### config.mk
export PLATFORM = asap7
export DESIGN_NAME = operand_fetch_stage
export DESIGN_NICKNAME = d
export VERILOG_FILES = /design/src/rtl/opfetch_pkg.sv /design/src/rtl/opfetch_scoreboard.sv /design/src/rtl/operand_fetch_stage.sv
export SDC_FILE = /design/constraint.sdc
export NUM_CORES = 1
export LEC_CHECK = 0
export ABC_AREA = 1
export BUFFER_PORTS_ARGS = -buffer_cell BUFx3_ASAP7_75t_R
export CAP_MARGIN = 15
export CORE_MARGIN = 2.5
export CORE_UTILIZATION = 45
export CORNER = BC
export CTS_BUF_LIST = BUFx4_ASAP7_75t_R BUFx8_ASAP7_75t_R
export DETAILED_ROUTE_END_ITERATION = 6
export MAX_ROUTING_LAYER = M5
export PLACE_DENSITY_LB_ADDON = 0.08
export SLEW_MARGIN = 20
export SYNTH_ARGS = -nofsm -noshare
export SYNTH_HDL_FRONTEND = slang
export SYNTH_HIERARCHICAL = 1
export SYNTH_MINIMUM_KEEP_SIZE = 0
export SYNTH_SLANG_ARGS = --single-unit
export TNS_END_PERCENT = 10
### constraint.sdc
# times in ps, capacitances in fF
create_clock -name clk -period 520 [get_ports clk]
set_input_delay 104 -clock clk [delete_from_list [all_inputs] [get_ports clk]]
set_output_delay 104 -clock clk [all_outputs]
set_load 1 [all_outputs]
### src/rtl/opfetch_pkg.sv
// Shared defaults and FSM encoding for the operand fetch stage.
// OPFETCH_FWD_EN (optional) enables writeback-to-read forwarding.
package opfetch_pkg;

   localparam int OF_DATA_W = 32;
   localparam int OF_REG_AW = 4;
   localparam int OF_OP_W   = 6;

   typedef enum logic {
      OF_EMPTY = 1'b0,
      OF_FULL  = 1'b1
   } of_state_e;

endpackage

### src/rtl/opfetch_scoreboard.sv
// Pending-write scoreboard: one bit per register, three lookups.
// A set and a clear of the same register in one cycle leaves it pending.
module opfetch_scoreboard
   import opfetch_pkg::*;
#(
   parameter int REG_AW = OF_REG_AW
) (
   input  logic              clk,
   input  logic              reset_n,
   input  logic              set_en,
   input  logic [REG_AW-1:0] set_idx,
   input  logic              clr_en,
   input  logic [REG_AW-1:0] clr_idx,
   input  logic [REG_AW-1:0] q1_idx,
   input  logic [REG_AW-1:0] q2_idx,
   input  logic [REG_AW-1:0] q3_idx,
   output logic              q1_pend,
   output logic              q2_pend,
   output logic              q3_pend
);

   localparam int NREG = 1 << REG_AW;

   logic [NREG-1:0] pend;
   logic [NREG-1:0] pend_nxt;

   always_comb begin
      pend_nxt = pend;
      if (clr_en) pend_nxt[clr_idx] = 1'b0;
      if (set_en) pend_nxt[set_idx] = 1'b1;
   end

   always_ff @(posedge clk or negedge reset_n) begin
      if (!reset_n) pend <= '0;
      else          pend <= pend_nxt;
   end

   assign q1_pend = pend[q1_idx];
   assign q2_pend = pend[q2_idx];
   assign q3_pend = pend[q3_idx];

endmodule

### src/rtl/operand_fetch_stage.sv
// Operand fetch stage: bank read/write steering, hazard stall, output reg.
// Define OPFETCH_FWD_EN to forward same-cycle writeback data to reads.
module operand_fetch_stage
   import opfetch_pkg::*;
#(
   parameter int DATA_W = OF_DATA_W,
   parameter int REG_AW = OF_REG_AW,
   parameter int OP_W   = OF_OP_W
) (
   input  logic              clk,
   input  logic              reset_n,
   input  logic              in_valid,
   output logic              in_ready,
   input  logic [OP_W-1:0]   in_op,
   input  logic [REG_AW-1:0] in_dst,
   input  logic [REG_AW-1:0] in_src1,
   input  logic [REG_AW-1:0] in_src2,
   output logic [REG_AW-1:0] bank_s1,
   output logic [REG_AW-1:0] bank_s2,
   input  logic [DATA_W-1:0] bank_out1,
   input  logic [DATA_W-1:0] bank_out2,
   input  logic              wb_valid,
   input  logic [REG_AW-1:0] wb_dst,
   input  logic [DATA_W-1:0] wb_data,
   output logic              bank_we,
   output logic [REG_AW-1:0] bank_d,
   output logic [DATA_W-1:0] bank_ldr,
   output logic              out_valid,
   input  logic              out_ready,
   output logic [OP_W-1:0]   out_op,
   output logic [REG_AW-1:0] out_dst,
   output logic [DATA_W-1:0] out_a,
   output logic [DATA_W-1:0] out_b
);

   of_state_e         state;
   of_state_e         state_nxt;
   logic              p1, p2, p3;
   logic              h1, h2, h3;
   logic              hazard;
   logic              accept;
   logic [DATA_W-1:0] opa;
   logic [DATA_W-1:0] opb;

   assign bank_s1  = in_src1;
   assign bank_s2  = in_src2;
   assign bank_we  = wb_valid;
   assign bank_d   = wb_dst;
   assign bank_ldr = wb_data;

   opfetch_scoreboard #(.REG_AW(REG_AW)) u_sb (
      .clk     (clk),
      .reset_n (reset_n),
      .set_en  (accept),
      .set_idx (in_dst),
      .clr_en  (wb_valid),
      .clr_idx (wb_dst),
      .q1_idx  (in_src1),
      .q2_idx  (in_src2),
      .q3_idx  (in_dst),
      .q1_pend (p1),
      .q2_pend (p2),
      .q3_pend (p3)
   );

`ifdef OPFETCH_FWD_EN
   logic f1, f2, f3;

   assign f1  = wb_valid && (wb_dst == in_src1);
   assign f2  = wb_valid && (wb_dst == in_src2);
   assign f3  = wb_valid && (wb_dst == in_dst);
   assign h1  = p1 && !f1;
   assign h2  = p2 && !f2;
   assign h3  = p3 && !f3;
   // Bank writes land at the edge, so its read port still shows old data.
   assign opa = f1 ? wb_data : bank_out1;
   assign opb = f2 ? wb_data : bank_out2;
`else
   assign h1  = p1;
   assign h2  = p2;
   assign h3  = p3;
   assign opa = bank_out1;
   assign opb = bank_out2;
`endif

   assign hazard   = h1 | h2 | h3;
   assign in_ready = !hazard && ((state == OF_EMPTY) || out_ready);
   assign accept   = in_valid && in_ready;

   always_ff @(posedge clk or negedge reset_n) begin
      if (!reset_n) state <= OF_EMPTY;
      else          state <= state_nxt;
   end

   always_comb begin
      state_nxt = state;
      unique case (state)
         OF_EMPTY: if (accept)         state_nxt = OF_FULL;
         OF_FULL:  if (accept)         state_nxt = OF_FULL;
                   else if (out_ready) state_nxt = OF_EMPTY;
      endcase
   end

   always_ff @(posedge clk or negedge reset_n) begin
      if (!reset_n) begin
         out_op  <= '0;
         out_dst <= '0;
         out_a   <= '0;
         out_b   <= '0;
      end else if (accept) begin
         out_op  <= in_op;
         out_dst <= in_dst;
         out_a   <= opa;
         out_b   <= opb;
      end
   end

   assign out_valid = (state == OF_FULL);

endmodule

==> impl_metrics.toml, run 1 <==
[synthesis]
ys_ff_latch = 91
ys_types = 26
yosysTopAreaCellShare = 0.392
synth_top_cell_by_area = "DFFASRHQNx1"
syn_area_um2 = 87.9
yosys-top-cells-area = "DFFASRHQNx1 39%, OAI21x1 14%, NAND3x1 14%"
synth_seq_area_share = 0.392
synth_cells = 641
syn_avg_cell_area_um2 = 0.137
synth_warnings = 33

[setup_path]
worstSetupPathType = "in2out"
r2r_end = "out_b[0]"
r2r_slack_ps = 213
start_kind = "input port"
worstPathCellList = "BUFx3, INVx6, AOI21x1, OAI21x1, AOI21x1, NAND2x1, NAND2x1, NOR2x1, NAND2x1, NOR2x2, BUFx3"
end_kind = "primary output"
r2r_start = "u_sb/pend[6]"
max_stage_delay_ps = 22
cp.required_ps = 416
crit_slowest_cell = "BUFx3"
reg2reg_depth = 12
crit_arrival_ps = 252
cpMostUsedCell = "NAND2x1"
crit_fanout = 12

[placed_design]
gp_congestion = 0.603
placement.io_buffers = 179
place_area_um2 = 105
pre_cts_slack_ps = 166
hpwl_um = 1710
dp_cells = 934

[pwr]
total_power_mw = 1.20
p_per_area_nw_per_um2 = 11300
leakage_nw = 51.4
peakVddDrop_mv = 2.42

[timing]
timing.hold.ws_ps = 45.5
finalWorstSetupSlack_ps = 164
setup_violations = 0
fin_crit_sh = 0.685
fin_skew_ps = 3.52
rsz0062_at_grt = "no"
tns_ps = 0
tightest_slew_ps = 189
hold_viol = 0
max_freq_ghz = 2.81
slew_headroom = 0.410
drv_slew = 0
fin_crit_ps = 356

[drt]
route.layer.m2.wl_um = 800
drtPass1Iterations = 4
drt-total-wl_um = 2230
vias_per_cell = 6.62
wl_m3_um = 969
postRouteAntennaNets = 0
drt_iter0_markers = 138
drc = 0
post_drt_wl_per_cell_um = 2.34
routed-via-count = 6292
m4_length_um = 274

[cells_and_area]
antenna_cells = 0
nets = 967
final_layout_size_suffix_gt1_frac = 0.261
fin_util = 0.557
design_area_um2 = 107
area_delta_synth_final_pct = 21.5
fin_cells = 951

[hold_path]
min_to = "out_b[27]"
hp-class = "reg2reg"
worstHoldPathCells = 3
worstHoldStart = "out_b[27]"

[global_route]
grt_usage = 0.0960
grt_pass1_vias = 5822
grt_overflow_total = 0
grt_first_pass_wirelength_um = 3400
grt_max_degree = 76

[clocking]
cts_hold_buf = 0
cts_tree = "done"
cts.htree.levels = 3
path_clk_slew_ps = 20
cts_root_buf = "BUFx4"
cts_buffers = 9
clkLatencyLatePin_ps = 49
cts_max_path_buffers = 2
post_cts_resized = 0
clock-sinks = 91
cts_setup_buffers = 0

[floorplan]
ios = 244
coreArea_um2 = 192
die_h_um = 19.0
die_area_um2 = 360
rows = 51
start_util = 0.458
die_w_um = 19.0

[run_status]
status = "complete, no violations"

[flow_run]
cap_violations = 0
==> critical path, delay by kind of cell <==
kind,cells,cell delay (ps)
AOI/OAI and AO/OA,3,34
and+or+nand+nor,5,58
buffers and inverters,3,51
==> worst max path at each step <==
stage                    start         end  slack (ps)  cells past startpoint
CTS                  in_dst[0]    in_ready         166                     11
global placement     in_dst[0]  out_dst[3]         166                     13
detailed placement   in_dst[0]    in_ready         166                     11
finish               in_dst[0]    in_ready         164                     11
global route         in_dst[0]    in_ready         158                     11
floorplan           in_src1[0]    in_ready         171                     11
==> state kept, by name (all words and copies together) (netlist names) <==
register   cells
out_valid      1
out_b         32
u_sb/pend     16
out_a         32
out_op         6
out_dst        4
==> final cells by class <==
type	instances	area, um^2
clock buffer	10	1.02
clock inverter	6	0.496
fill	1031	85.1
inverter	101	4.75
multi-input combinational	363	41.5
sequential	91	34.5
tap	102	2.97
tie	91	3.98
timing repair buffer	187	17.6
==> cell usage in the layout, fill, tap and decap left out <==
cell	synthesis	final
AO21x1	22	22
AND2x2	7	7
DFFASRHQNx1	91	91
INVx4	1	3
NOR3x1	1	1
NAND2x1	103	102
INVx2	2	3
NAND2x2	2	3
OAI21x1	102	102
INVx6	1	1
INVx5	0	1
AND3x1	4	4
OR3x1	2	2
INVx3	1	4
INVx1	95	94
BUFx24	0	1
TIEHIx1	2	91
NOR2x1	11	10
BUFx3	10	180
AOI21x1	34	34
BUFx6f	9	3
NAND3x1	74	74
BUFx16f	0	3
NOR2x2	1	2
INVx11	1	1
BUFx4	2	10
==> power breakdown <==
| part | switching [mW] | internal (mW) |
|---|---|---|
| sequential | 0.0513 | 0.405 |
| combinational | 0.323 | 0.274 |
| clock | 0.0962 | 0.0531 |
| total | 0.471 | 0.731 |
==> cells by family (layout without fill, tap and decap cells) <==
logic type             Yosys count  after routing  synth area share
AO/OA/AOI/OAI                  158            158             0.202
AND/OR/NAND/NOR                205            205             0.268
buffers and inverters          185            304             0.136
flip-flops                      91             91             0.392
other                            2             91          0.000995
==> cells in the mapped netlist, drive strengths merged <==
master,n
AO21,22
NAND3,74
BUF,84
NOR3,1
AOI21,34
AND2,7
NOR2,12
OR3,2
DFFASRHQN,91
NAND2,105
INV,101
TIEHI,2
AND3,4
OAI21,102
==> routing by layer <==
metal | vias up | track usage | part of all wire
M2 | 3428 | 0.156 | 0.36
M4 | 177 | 0.0409 | 0.12
M7 | - | - | 0
M6 | 0 | - | 0
M3 | 394 | 0.130 | 0.44
M5 | 0 | 0.0378 | 0.082
M1 | 2293 | - | -
Power figures use the tool's default switching activity.
==> run 2, diff against run 1 <==
Clock period 520 ps to 350 ps, I/O delays scaled along.
==> run 2 against run 1 <==
Global-route usage hardly changed. Largest cell class unchanged. Critical path type is now reg2out. Cell count grew 0.11%. Register-to-register slack worse by 130 ps. Setup slack got worse by 110 ps. Clock power increased by 52%. Highest routed layer unchanged. Combinational power up 48%. Critical endpoint unchanged.
==> impl_metrics.toml, run 2 (same netlist as run 1, synthesis figures left out) <==
[floorplan]
die_area_um2 = 360
coreArea_um2 = 192
die_w_um = 19.0
rows = 51
die_h_um = 19.0
start_util = 0.458
ios = 244

[timing]
drv_slew = 0
tightest_slew_ps = 196
setup_violations = 0
fin_crit_ps = 298
fin_crit_sh = 0.851
hold_viol = 0
slew_headroom = 0.388
max_freq_ghz = 3.36
rsz0062_at_grt = "no"
finalWorstSetupSlack_ps = 52.0
tns_ps = 0
fin_skew_ps = 3.65

[setup_path]
crit_fanout = 4
worstPathCellList = "NAND2x1, AOI21x1, AOI21x1, NAND2x1, NAND2x1, NOR2x1, NAND2x1, NOR2x2, BUFx3"
reg2reg_depth = 11
crit_path_start = "u_sb/pend[6]"
max_stage_delay_ps = 58
crit_arrival_ps = 228
r2r_start = "u_sb/pend[6]"
end_kind = "primary output"
crit_family = "simple AND/OR/NAND/NOR gates"
worstSetupPathType = "reg2out"
r2r_slack_ps = 84
r2r_end = "out_a[14]"
cp.buffers_inverters = 1
start_kind = "flip-flop"
cpMostUsedCell = "NAND2x1"
cp.required_ps = 280
crit_slowest_cell = "DFFASRHQNx1"

[cells_and_area]
final_layout_size_suffix_gt1_frac = 0.262
seqCellArea_um2 = 34.5
area_delta_synth_final_pct = 20.7
fin_cells = 952
multiInputGateArea_um2 = 41.5
final_common_cell = "BUFx3"
final_cell_mix = "183 x BUFx3, 102 x NAND2x1, 102 x OAI21x1"
nets = 969
antenna_cells = 0
design_area_um2 = 106
largest_registers = "out_a: 32 flops, out_b: 32 flops, u_sb/pend: 16 flops"
fillers = 1036

[pwr]
peakVddDrop_mv = 3.60
total_power_mw = 1.78
leakage_nw = 50.6
p_per_area_nw_per_um2 = 16800

[placed_design]
pre_cts_slack_ps = 46.6
dp_cells = 937
placement.io_buffers = 179
hpwl_um = 1740
place_area_um2 = 105
gp_congestion = 0.614

[global_route]
grt_max_degree = 61
grt_pass1_vias = 5843
grt_first_pass_wirelength_um = 3400
grt_overflow_total = 0
grt_usage = 0.0963

[run_status]
status = "complete, no violations"

[drt]
drt_iter0_markers = 109
post_drt_wl_per_cell_um = 2.34
drt-total-wl_um = 2220
drc = 0
vias_per_cell = 6.45
drtPass1Iterations = 4
postRouteAntennaNets = 0
routed-via-count = 6142

[clocking]
clkLatencyLatePin_ps = 49
cts.htree.levels = 3
cts_buffers = 9
cts_setup_buffers = 0
cts_max_path_buffers = 2
cts_root_buf = "BUFx4"
path_clk_slew_ps = 21
cts_tree = "done"
post_cts_resized = 0
clock-sinks = 91
cts_hold_buf = 0

[hold_path]
hp-class = "in2async"

[flow_run]
cap_violations = 0
run 2: area by class of cell:
type                    count  share of cell area
tie cells                  91              0.0375
multi-input cells         363               0.391
flip-flops and latches     91               0.325
clock inverters             5             0.00412
repair buffers            189               0.159
inverters                 101              0.0448
well taps                 102              0.0280
clock buffers              10              0.0103
run 2: worst max-delay path by stage:
stage                         end  slack (ps)  cells after the start
floorplan           u_sb/pend[11]          55                     16
global placement        out_a[11]          54                     13
detailed placement      out_b[30]          47                     13
CTS                      in_ready          47                      9
global route             in_ready          37                      9
finish                   in_ready          52                      9
run 2: metal layers:
metal	wire, um	vias up	share of wire	global-route usage
M1	-	2296	-	-
M2	798	3289	0.36	0.155
M3	981	381	0.44	0.134
M4	263	176	0.12	0.0409
M5	179	0	0.081	0.0355
M6	0	0	0	-
M7	0	-	0	-
run 2: per-stage QoR:
step                      hold slack (ps)  utilization
final                                25.8        0.553
after global placement               45.5        0.545
after CTS                            31.0        0.553
after floorplan                      46.1            -
after detailed placement             45.7        0.545
after global routing                 29.3        0.553
run 2: power by group:
group | internal [mW] | total (mW) | switching, mW
Combinational | 0.403 | 0.881 | 0.479
Sequential | 0.602 | 0.677 | 0.0755
Clock | 0.0841 | 0.226 | 0.142
==> run 3, diff against run 2 <==
Clock period 350 ps to 250 ps, I/O delays scaled along.
==> run 3 against run 2 <==
The flow now finishes with violations (setup timing). Sequential share of layout area fell by 1.4 points. Hold slack got worse by 14 ps. Clock skew down 0.25 ps. Count of clock-buffer cells in the layout is 3 higher. First-iteration DRC count is 43% lower. Cell count rose by 3.7%. Largest power group unchanged.
==> impl_metrics.toml, run 3 (same netlist as run 1, synthesis figures left out) <==
[run_status]
status = "complete, but fails checks"
violations = "setup timing"

[pwr]
total_power_mw = 2.58
p_per_area_nw_per_um2 = 23300
peakVddDrop_mv = 4.90
leakage_nw = 55.6

[drt]
m4_length_um = 246
drc = 0
vias_per_cell = 6.50
drt-total-wl_um = 2350
top_layer_used = "M5"
drtPass1Iterations = 4
route.layer.m2.wl_um = 835
wl_m3_um = 1090
postRouteAntennaNets = 0
post_drt_wl_per_cell_um = 2.38
routed-via-count = 6412
drt_iter0_markers = 62

[timing]
tns_ps = -505
fin_crit_sh = 1.09
drv_slew = 0
max_freq_ghz = 3.67
tightest_slew_ps = 150
finalWorstSetupSlack_ps = -22.2
hold_viol = 0
slew_headroom = 0.531
rsz0062_at_grt = "yes"
setup_violations = 83
fin_crit_ps = 272
fin_skew_ps = 3.40

[hold_path]
hp-class = "in2reg"
worstHoldPathCells = 3
worstHoldStart = "bank_out2[21]"
min_to = "out_b[21]"

[cells_and_area]
final_cell_mix = "199 x BUFx3, 102 x OAI21x1, 98 x NAND2x1"
nets = 1003
antenna_cells = 0
final_common_cell = "BUFx3"
area_delta_synth_final_pct = 26.2
fin_util = 0.578
final_layout_size_suffix_gt1_frac = 0.305
largest_registers = "out_a: 32 flops, out_b: 32 flops, u_sb/pend: 16 flops"

[clocking]
cts_buffers = 9
clkLatencyLatePin_ps = 49
cts_root_buf = "BUFx4"
clock-sinks = 91
cts_max_path_buffers = 2
cts.htree.levels = 3
path_clk_slew_ps = 22
cts_tree = "done"

[setup_path]
start_kind = "flip-flop"
crit_slowest_cell = "DFFASRHQNx1"
r2r_end = "u_sb/pend[6]"
cp.required_ps = 200
crit_arrival_ps = 222
reg2reg_depth = 16
max_stage_delay_ps = 56
crit_fanout = 3
r2r_start = "u_sb/pend[7]"
worstSetupPathType = "reg2out"
end_kind = "primary output"
r2r_slack_ps = -10
worstPathCellList = "BUFx6f, NOR2x2, OAI21x1, AOI21x1, NAND2x1, NAND2x1, NOR2x1, NAND2x2, NOR2x2, BUFx3"

[floorplan]
rows = 51
die_area_um2 = 360
ios = 244
start_util = 0.458
die_w_um = 19.0
die_h_um = 19.0
coreArea_um2 = 192

[global_route]
grt_max_degree = 39
grt_overflow_total = 0
grt_first_pass_wirelength_um = 3520
grt_pass1_vias = 5999
grt_usage = 0.101

[placed_design]
hpwl_um = 1880
placement.io_buffers = 179
gp_congestion = 0.615

[flow_run]
cap_violations = 0
-- run 3: cell types whose count changed in the layout (fill, tap and decap cells not counted), moves of 2 or more --
cell	before	now
INVx2	3	5
NOR2x1	10	7
INVx4	2	0
BUFx4	9	11
NOR2x2	2	5
INVx1	94	91
OR3x1	2	0
BUFx3	183	199
NAND2x1	102	98
BUFx6f	6	22
NAND2x2	3	7
OR3x2	0	2
-- run 3: layout make-up --
class / count / area, um^2
Timing Repair Buffer: 223 / 20.8
Fill cell: 1014 / 80.9
Clock inverter: 3 / 0.248
Inverter: 101 / 5.04
Clock buffer: 13 / 1.47
Tie cell: 91 / 3.98
Sequential cell: 91 / 34.5
Tap cell: 102 / 2.97
Multi-Input combinational cell: 363 / 41.9
-- run 3: worst max path at each step --
stage / depth (start not counted) / to / slack [ps] / from
floorplan: 17 / u_sb/pend[0] / -4 / in_dst[1]
global placement: 16 / u_sb/pend[1] / -7 / in_dst[0]
detailed placement: 14 / out_a[30] / -9 / in_dst[0]
CTS: 10 / in_ready / -24 / u_sb/pend[7]
global route: 10 / in_ready / -32 / u_sb/pend[7]
finish: 10 / in_ready / -22 / u_sb/pend[7]
-- run 3: where the power goes --
| group | total (mW) | leakage [nW] | internal, mW | switching, mW |
|---|---|---|---|---|
| Clock | 0.339 | 1.32 | 0.148 | 0.191 |
| Sequential | 0.939 | 10.2 | 0.842 | 0.0973 |
| Combinational | 1.30 | 44.0 | 0.608 | 0.696 |
-- run 3: timing repair --
action	in CTS	in global routing
gates resized for setup	0	16
endpoints found under the hold margin	0	1
endpoints found under the setup margin	1	87
setup buffers	6	5
pin swaps	4	18
hold buffers	0	1
-- run 3: per-layer routing --
metal	GRT usage	up-vias
M1	-	2365
M2	0.162	3467
M3	0.148	409
M4	0.0339	171
M5	0.0380	0
M6	-	0
M7	-	-
-- run 3: per-stage QoR --
| stage | hold WS, ps | std cells | cell area, um^2 | worst slack, ps |
|---|---|---|---|---|
| finish | 12.0 | 987 | 111 | -22.2 |
| global route | 9.54 | 987 | 111 | -31.5 |
| CTS | 1.92 | 981 | 110 | -23.7 |
| detailed placement | 45.4 | 959 | 107 | -8.60 |
| global placement | 45.4 | 959 | 107 | -6.66 |
| floorplan | 33.1 | 730 | 92.5 | -4.03 |
-- run 3: worst max-delay path: cells and delay by family, from the launching register on --
kind,cells,cell delay (ps)
and+or+nand+nor,6,63
DFF,1,56
buffers and inverters,2,35
AOI/OAI and AO/OA,2,18
